File: config.mk
export PLATFORM = asap7
export DESIGN_NAME = ysyx_22040237_mdu
export DESIGN_NICKNAME = d
export VERILOG_FILES = /design/src/rtl/ysyx_22040237_mdu_pkg.sv /design/src/rtl/ysyx_22040237_mdu_div.sv /design/src/rtl/ysyx_22040237_mdu.sv
export SDC_FILE = /design/constraint.sdc
export NUM_CORES = 2
export LEC_CHECK = 0
export ABC_AREA = 1
export ABC_CLOCK_PERIOD_IN_PS = 636
export BUFFER_PORTS_ARGS = -buffer_cell BUFx2_ASAP7_75t_R
export CAP_MARGIN = 10
export CORE_MARGIN = 3
export CORE_UTILIZATION = 52
export CORNER = BC
export DETAILED_ROUTE_END_ITERATION = 10
export GPL_TIMING_DRIVEN = 0
export HOLD_SLACK_MARGIN = 2.0
export PLACE_DENSITY_LB_ADDON = 0.15
export SLEW_MARGIN = 20
export SYNTH_ARGS = -nofsm -noshare
export SYNTH_HDL_FRONTEND = slang
export SYNTH_HIERARCHICAL = 1
export SYNTH_MINIMUM_KEEP_SIZE = 0
export SYNTH_SLANG_ARGS = --single-unit
File: constraint.sdc
# times in ps, capacitances in fF
create_clock -name clk -period 636 [get_ports clk]
set_input_delay 127.2 -clock clk [delete_from_list [all_inputs] [get_ports clk]]
set_output_delay 127.2 -clock clk [all_outputs]
set_load 0.5 [all_outputs]
File: src/rtl/ysyx_22040237_mdu_pkg.sv
// Shared decode constants and state encoding for the RV64M multiply/divide unit.
package ysyx_22040237_mdu_pkg;

  localparam logic [2:0] EXU_INFO_MDU = 3'd4;

  localparam int EXU_INFO_MDU_WOP    = 3;
  localparam int EXU_INFO_MDU_MUL    = 4;
  localparam int EXU_INFO_MDU_MULH   = 5;
  localparam int EXU_INFO_MDU_MULHSU = 6;
  localparam int EXU_INFO_MDU_MULHU  = 7;
  localparam int EXU_INFO_MDU_DIV    = 8;
  localparam int EXU_INFO_MDU_DIVU   = 9;
  localparam int EXU_INFO_MDU_REM    = 10;
  localparam int EXU_INFO_MDU_REMU   = 11;

  typedef enum logic [1:0] {
    MDU_IDLE = 2'd0,
    MDU_CALC = 2'd1,
    MDU_FIX  = 2'd2,
    MDU_DONE = 2'd3
  } mdu_state_e;

  function automatic logic [63:0] sext32(input logic [31:0] v);
    return {{32{v[31]}}, v};
  endfunction

endpackage

File: src/rtl/ysyx_22040237_mdu_div.sv
// Radix-2 restoring divider on operand magnitudes; quotient/remainder signs applied on the outputs.
module ysyx_22040237_mdu_div
  import ysyx_22040237_mdu_pkg::*;
#(
  parameter int XLEN  = 64,
  parameter int CNT_W = 7
) (
  input  logic            clk,
  input  logic            rst_n,
  input  logic            start_i,
  input  logic            step_i,
  input  logic            signed_i,
  input  logic            word_i,
  input  logic [XLEN-1:0] dividend_i,
  input  logic [XLEN-1:0] divisor_i,
  output logic            done_o,
  output logic [XLEN-1:0] quot_o,
  output logic [XLEN-1:0] rem_o
);

  logic [XLEN-1:0]  quot_q, rem_q, dsr_q;
  logic [CNT_W-1:0] cnt_q;
  logic             word_q, q_neg_q, r_neg_q;

  logic             dvd_neg, dsr_neg;
  logic [XLEN-1:0]  dvd_mag, dsr_mag, dvd_align;
  logic [XLEN:0]    rem_shift, diff;
  logic             ge;
  logic [XLEN-1:0]  q_fix, r_fix;

  assign dvd_neg   = signed_i & dividend_i[XLEN-1];
  assign dsr_neg   = signed_i & divisor_i[XLEN-1];
  assign dvd_mag   = dvd_neg ? -dividend_i : dividend_i;
  assign dsr_mag   = dsr_neg ? -divisor_i : divisor_i;
  // Word dividends are left-aligned so the same MSB-first shift serves both widths.
  assign dvd_align = word_i ? {dvd_mag[XLEN/2-1:0], {(XLEN/2){1'b0}}} : dvd_mag;

  assign rem_shift = {rem_q, quot_q[XLEN-1]};
  assign diff      = rem_shift - {1'b0, dsr_q};
  assign ge        = ~diff[XLEN];

  assign done_o = step_i & (cnt_q == (word_q ? CNT_W'(XLEN/2-1) : CNT_W'(XLEN-1)));

  // NOTE: sequential state uses non-blocking assignments so every register samples pre-edge values.
  always_ff @(posedge clk or negedge rst_n) begin
    if (!rst_n) begin
      quot_q  <= '0;
      rem_q   <= '0;
      dsr_q   <= '0;
      cnt_q   <= '0;
      word_q  <= 1'b0;
      q_neg_q <= 1'b0;
      r_neg_q <= 1'b0;
    end else if (start_i) begin
      quot_q  <= dvd_align;
      rem_q   <= '0;
      dsr_q   <= dsr_mag;
      cnt_q   <= '0;
      word_q  <= word_i;
      q_neg_q <= dvd_neg ^ dsr_neg;
      r_neg_q <= dvd_neg;
    end else if (step_i) begin
      rem_q  <= ge ? diff[XLEN-1:0] : rem_shift[XLEN-1:0];
      quot_q <= {quot_q[XLEN-2:0], ge};
      cnt_q  <= cnt_q + CNT_W'(1);
    end
  end

  assign q_fix  = q_neg_q ? -quot_q : quot_q;
  assign r_fix  = r_neg_q ? -rem_q : rem_q;
  assign quot_o = word_q ? sext32(q_fix[31:0]) : q_fix;
  assign rem_o  = word_q ? sext32(r_fix[31:0]) : r_fix;

endmodule

File: src/rtl/ysyx_22040237_mdu.sv
// Iterative RV64M multiply/divide unit: shift-add multiplier and FSM here, divider in a sub-module.
module ysyx_22040237_mdu
  import ysyx_22040237_mdu_pkg::*;
#(
  parameter int XLEN  = 64,
  parameter int CNT_W = 7
) (
  input  logic            clk,
  input  logic            rst_n,
  input  logic            flush_i,
  input  logic            in_valid_i,
  output logic            in_ready_o,
  input  logic [15:0]     exu_info_bus_i,
  input  logic [XLEN-1:0] op1_i,
  input  logic [XLEN-1:0] op2_i,
  input  logic [4:0]      rd_idx_i,
  output logic            out_valid_o,
  input  logic            out_ready_i,
  output logic [XLEN-1:0] result_o,
  output logic [4:0]      rd_idx_o,
  output logic            busy_o
);

  mdu_state_e state_q, state_d;

  logic [2*XLEN-1:0] acc_q, mcand_q;
  logic [XLEN-1:0]   mplier_q, result_q;
  logic [CNT_W-1:0]  cnt_q;
  logic [4:0]        rd_q;
  logic              wop_q, div_q, rem_sel_q, mul_lo_q, mul_neg_q;

  logic in_wop, op_mul, op_mulh, op_mulhsu, op_div, op_divu, op_rem, op_remu;
  logic in_div, div_signed, a_sext, b_sext, accept, special, div_zero, div_ovf, calc_last;
  logic [XLEN-1:0] a_ext, b_ext, a_res, a_mag, b_mag, special_res, div_quot, div_rem;
  logic [XLEN-1:0] mul_res, fix_res;
  logic [2*XLEN-1:0] mul_full;
  logic a_neg, b_neg, div_done, unused_bits;

  assign unused_bits = ^exu_info_bus_i[15:12];

  assign in_wop    = exu_info_bus_i[EXU_INFO_MDU_WOP];
  assign op_mul    = exu_info_bus_i[EXU_INFO_MDU_MUL];
  assign op_mulh   = exu_info_bus_i[EXU_INFO_MDU_MULH];
  assign op_mulhsu = exu_info_bus_i[EXU_INFO_MDU_MULHSU];
  assign op_div    = exu_info_bus_i[EXU_INFO_MDU_DIV];
  assign op_divu   = exu_info_bus_i[EXU_INFO_MDU_DIVU];
  assign op_rem    = exu_info_bus_i[EXU_INFO_MDU_REM];
  assign op_remu   = exu_info_bus_i[EXU_INFO_MDU_REMU];

  assign in_div     = op_div | op_divu | op_rem | op_remu;
  assign div_signed = op_div | op_rem;
  assign a_sext     = op_mulh | op_mulhsu | div_signed;
  assign b_sext     = op_mulh | div_signed;

  assign a_ext = in_wop ? (a_sext ? sext32(op1_i[31:0]) : {32'b0, op1_i[31:0]}) : op1_i;
  assign b_ext = in_wop ? (b_sext ? sext32(op2_i[31:0]) : {32'b0, op2_i[31:0]}) : op2_i;
  assign a_res = in_wop ? sext32(op1_i[31:0]) : op1_i;

  assign a_neg = (op_mulh | op_mulhsu) & a_ext[XLEN-1];
  assign b_neg = op_mulh & b_ext[XLEN-1];
  assign a_mag = a_neg ? -a_ext : a_ext;
  assign b_mag = b_neg ? -b_ext : b_ext;

  assign div_zero = in_div & (b_ext == '0);
  assign div_ovf  = div_signed & (&b_ext) &
                    (in_wop ? (op1_i[31:0] == 32'h8000_0000) : (op1_i == {1'b1, {(XLEN-1){1'b0}}}));
  assign special  = div_zero | div_ovf;
  assign special_res = div_zero ? ((op_div | op_divu) ? '1 : a_res)
                                : (op_div ? a_res : '0);

  assign accept = (state_q == MDU_IDLE) & in_valid_i & ~flush_i &
                  (exu_info_bus_i[2:0] == EXU_INFO_MDU) & (|exu_info_bus_i[11:4]);

  assign calc_last = div_q ? div_done
                           : (cnt_q == (wop_q ? CNT_W'(XLEN/2-1) : CNT_W'(XLEN-1)));

  always_ff @(posedge clk or negedge rst_n) begin
    if (!rst_n) state_q <= MDU_IDLE;
    else        state_q <= state_d;
  end

  // NOTE: state_d gets a default before the case so no path through the block can infer a latch.
  always_comb begin
    state_d = state_q;
    if (flush_i) begin
      state_d = MDU_IDLE;
    end else begin
      unique case (state_q)
        MDU_IDLE: if (accept)      state_d = special ? MDU_DONE : MDU_CALC;
        MDU_CALC: if (calc_last)   state_d = MDU_FIX;
        MDU_FIX:                   state_d = MDU_DONE;
        MDU_DONE: if (out_ready_i) state_d = MDU_IDLE;
        default:                   state_d = MDU_IDLE;
      endcase
    end
  end

  assign mul_full = mul_neg_q ? -acc_q : acc_q;
  assign mul_res  = mul_lo_q ? (wop_q ? sext32(mul_full[31:0]) : mul_full[XLEN-1:0])
                             : mul_full[2*XLEN-1:XLEN];
  assign fix_res  = div_q ? (rem_sel_q ? div_rem : div_quot) : mul_res;

  always_ff @(posedge clk or negedge rst_n) begin
    if (!rst_n) begin
      acc_q     <= '0;
      mcand_q   <= '0;
      mplier_q  <= '0;
      cnt_q     <= '0;
      result_q  <= '0;
      rd_q      <= '0;
      wop_q     <= 1'b0;
      div_q     <= 1'b0;
      rem_sel_q <= 1'b0;
      mul_lo_q  <= 1'b0;
      mul_neg_q <= 1'b0;
    end else if (accept) begin
      acc_q     <= '0;
      mcand_q   <= {{XLEN{1'b0}}, a_mag};
      mplier_q  <= b_mag;
      cnt_q     <= '0;
      rd_q      <= rd_idx_i;
      wop_q     <= in_wop;
      div_q     <= in_div;
      rem_sel_q <= op_rem | op_remu;
      mul_lo_q  <= op_mul;
      mul_neg_q <= a_neg ^ b_neg;
      if (special) result_q <= special_res;
    end else if (state_q == MDU_CALC) begin
      if (mplier_q[0]) acc_q <= acc_q + mcand_q;
      mcand_q  <= mcand_q << 1;
      mplier_q <= mplier_q >> 1;
      cnt_q    <= cnt_q + CNT_W'(1);
    end else if (state_q == MDU_FIX) begin
      result_q <= fix_res;
    end
  end

  ysyx_22040237_mdu_div #(.XLEN(XLEN), .CNT_W(CNT_W)) u_div (
    .clk        (clk),
    .rst_n      (rst_n),
    .start_i    (accept & in_div & ~special),
    .step_i     ((state_q == MDU_CALC) & div_q),
    .signed_i   (div_signed),
    .word_i     (in_wop),
    .dividend_i (a_ext),
    .divisor_i  (b_ext),
    .done_o     (div_done),
    .quot_o     (div_quot),
    .rem_o      (div_rem)
  );

  assign in_ready_o  = (state_q == MDU_IDLE);
  assign out_valid_o = (state_q == MDU_DONE);
  assign busy_o      = (state_q != MDU_IDLE);
  assign result_o    = result_q;
  assign rd_idx_o    = rd_q;

endmodule

==> results.json <==
{
  "cts_setup_buffers": 0,
  "drc": 0,
  "async_flop_share": 1.000,
  "dp_hpwl_um": 37970,
  "multiInputGateArea_um2": 816.2,
  "yosys_most_used_dff": "DFFASRHQNx1",
  "clk_latency_ps": 81,
  "die_h_um": 53.06,
  "max-clock-path-buffers": 3,
  "area.growth.synth_to_final_pct": 6.989,
  "r2r-start": "state_q[1]",
  "fin_tns_setup_ps": 0,
  "final_nets": 11300,
  "grt_usage": 0.1765,
  "ys_seq_area_frac": 0.1991,
  "fill_cells": 12650,
  "r2r_slack_ps": 111,
  "yosysUniqueCellTypes": 52,
  "rsz0062_at_grt": "false",
  "dp.cells": 11530,
  "p_leak_nw": 744.9,
  "cts_sinks": 605,
  "top_level_ports": 226,
  "pwr-share-comb": 0.739,
  "drtIter0Drc": 2026,
  "min_path_cells": 1,
  "die_width_um": 53.06,
  "antenna_cells": 0,
  "tritoncts": "built",
  "vdd_drop_max_v": 0.005117,
  "dpl_worst_slack_ps": -40.07,
  "viasPerCell": 8.524,
  "yosys_warnings": 33,
  "drv_slew": 0,
  "synth_top_area_frac": 0.1991,
  "holdPathEnd": "mplier_q[9]",
  "gp_congestion": 0.7512,
  "reg2reg_to": "u_div/quot_q[47]",
  "status": "complete, no violations",
  "grt_max_degree": 100,
  "hold_path.class": "reg -> reg",
  "holdBufCountCts": 0,
  "clk_pin_slew_ps": 20,
  "core_um2": 2197,
  "final_cells": 11600,
  "initial_core_util": 0.5242,
  "drive_gt1_frac": 0.2121,
  "fin_area_um2": 1232,
  "rr_worst_depth": 16,
  "syn_avg_cell_area_um2": 0.1122,
  "final_core_util": 0.5608,
  "critical_path_arrival_ps": 679,
  "p_clk_frac": 0.098,
  "io_buffers": 221,
  "design.die.area_um2": 2815,
  "numCtsBuffers": 39,
  "num_rows": 173,
  "switching_share": 0.5294,
  "end_kind": "register",
  "postRouteAntennaNets": 0,
  "yosys.area.top_type": "DFFASRHQNx1",
  "path_class": "in -> reg",
  "finalClockSkew_ps": 12.13,
  "cts-root-buf": "BUFx16f",
  "wl_per_cell_um": 3.748,
  "synth_cells": 10270,
  "max_cap_violations": 0,
  "wirelength_um": 43490,
  "cts_resized": 0,
  "ys_top_cells_by_area": "DFFASRHQNx1, OAI21x1, NAND2x1, NOR2x1, AOI21x1",
  "required_ps": 693,
  "hold_ws_ps": 39.22,
  "finalWorstSetupSlack_ps": 13.91,
  "max_slew_margin": 0.1271,
  "switchingPower_mw": 8.461,
  "drt_pre_antenna_iters": 6,
  "synth.cell_area_um2": 1152,
  "timing.fmax_mhz": 1607,
  "grt_overflow": 0,
  "ys_ff_latch": 605,
  "hp-start": "mplier_q[9]",
  "hold_viol_final": 0,
  "crit_path_start_kind": "input pin",
  "period_needed_ps": 622.1,
  "fin_crit_sh": 0.9781,
  "vias": 98910,
  "grt_pass1_wl_um": 58690,
  "grt_pass1_vias": 84950,
  "power_mw": 15.98,
  "dpl_cell_area_um2": 1209,
  "p_seq_frac": 0.163,
  "register_area_um2": 229.3,
  "tightest_slew_ps": 279.3,
  "htree_levels": 2,
  "powerDensity_nw_per_um2": 12970,
  "crit_path_max_fanout": 10,
  "setup_viol": 0,
  "intPower_mw": 7.522
}
## layout by cell type, fill, tap and decap left out, drive strengths merged
cell	count
AND2	587
AND3	290
AND4	95
AND5	11
AO21	578
AO22	19
AO221	42
AO31	3
AO32	153
AOI21	849
AOI211	27
AOI22	29
AOI221	15
BUF	781
CKINVDC	7
DFFASRHQN	605
FA	2
INV	1489
MAJ	22
NAND2	1409
NAND3	105
NOR2	1319
NOR3	72
OA21	141
OA211	18
OA22	12
OAI21	1095
OAI22	46
OR2	59
OR3	6
OR4	46
OR5	8
TIEHI	605
XNOR2	103
XOR2	522
## worst max-delay path, cell delays in order
cell     delay, ps
BUFx2           22
BUFx6f          24
NAND2x2         10
AOI21x1         13
BUFx4f          25
BUFx2           30
AO21x1          21
NAND2x1         10
NOR3x1          17
NAND3x1         25
INVx1           13
AOI21x1         28
NAND2x2         25
BUFx3           35
NOR2x1          11
BUFx2           23
INVx1           18
NOR2x1          36
INVx1           42
BUFx2           44
AOI21x1         19
OAI21x1         17
AOI21x1         11
## cell families (layout without fill, tap and decap cells)
family | Yosys count | after routing | synth area share
and+or+nand+nor | 4007 | 4007 | 0.3222
buffers and inverters | 1977 | 2277 | 0.09203
AOI/OAI and AO/OA | 3027 | 3027 | 0.2965
adders and majority gates | 24 | 24 | 0.002861
xor gates and xnor gates | 625 | 625 | 0.08727
DFF | 605 | 605 | 0.1991
other | 2 | 605 | 0.00007596
## worst max path at each step
stage | start | slack [ps] | depth (start not counted) | to
finish | exu_info_bus_i[3] | 14 | 23 | u_div/quot_q[47]
CTS | exu_info_bus_i[3] | 44 | 23 | u_div/quot_q[47]
detailed placement | exu_info_bus_i[3] | -40 | 23 | u_div/quot_q[47]
global route | exu_info_bus_i[3] | 15 | 23 | u_div/quot_q[43]
floorplan | exu_info_bus_i[3] | 99 | 22 | u_div/quot_q[50]
global placement | rst_n | -549 | 1 | mplier_q[12]
## area by class of cell
| type | instances | share of cell area |
|---|---|---|
| plain buffers | 500 | 0.03298 |
| clock buffers | 53 | 0.01561 |
| clock inverters | 19 | 0.003077 |
| inverters | 1477 | 0.05304 |
| multi-input cells | 7683 | 0.6625 |
| flip-flops and latches | 605 | 0.1861 |
| well taps | 433 | 0.01025 |
| tie cells | 605 | 0.02148 |
| repair buffers | 228 | 0.01498 |
## power groups by stage
stage | logic (mW) | clock network [mW] | registers, mW
final | 11.8 | 1.57 | 2.61
after global placement | 11.5 | 0 | 2.67
after detailed placement | 11.6 | 0 | 2.62
after floorplan | 9.72 | 0 | 2.44
after CTS | 11.6 | 1.56 | 2.59
after global routing | 12.1 | 1.61 | 2.63
## metal layers
layer | track usage | vias up | wire length [um]
M7 | 0.008766 | - | 251
M6 | 0.002396 | 43 | 109
M5 | 0.08508 | 77 | 3500
M4 | 0.07356 | 1375 | 6255
M3 | 0.3637 | 8433 | 20940
M2 | 0.3329 | 54590 | 12440
M1 | - | 34390 | -
## state kept, by name, indices dropped and copies added, names as in the netlist, 5 cells and up
signal        count
cnt_q             7
mcand_q         128
result_o         64
u_div/rem_q      64
u_div/dsr_q      64
rd_idx_o          5
acc_q           128
mplier_q         64
u_div/quot_q     64
u_div/cnt_q       7
## cell usage after synthesis, types with 19 or more instances
| master | n |
|---|---|
| DFFASRHQNx1 | 605 |
| AO32x1 | 153 |
| OR4x1 | 46 |
| BUFx3 | 40 |
| NOR2x2 | 54 |
| NOR2x1 | 1265 |
| AND3x1 | 290 |
| OA21x2 | 141 |
| OAI21x1 | 1095 |
| INVx2 | 32 |
| AOI21x1 | 849 |
| NOR3x1 | 72 |
| NAND2x1 | 1386 |
| AOI22x1 | 29 |
| AOI211x1 | 27 |
| AO221x1 | 42 |
| NAND3x1 | 103 |
| INVx1 | 1438 |
| BUFx2 | 414 |
| AND2x2 | 584 |
| BUFx6f | 19 |
| NAND2x2 | 23 |
| OAI22x1 | 46 |
| AO22x1 | 19 |
| MAJx2 | 22 |
| AO21x1 | 578 |
| OR2x2 | 59 |
| XOR2x2 | 518 |
| XNOR2x2 | 89 |
| AND4x1 | 93 |
Power figures use the tool's default switching activity.
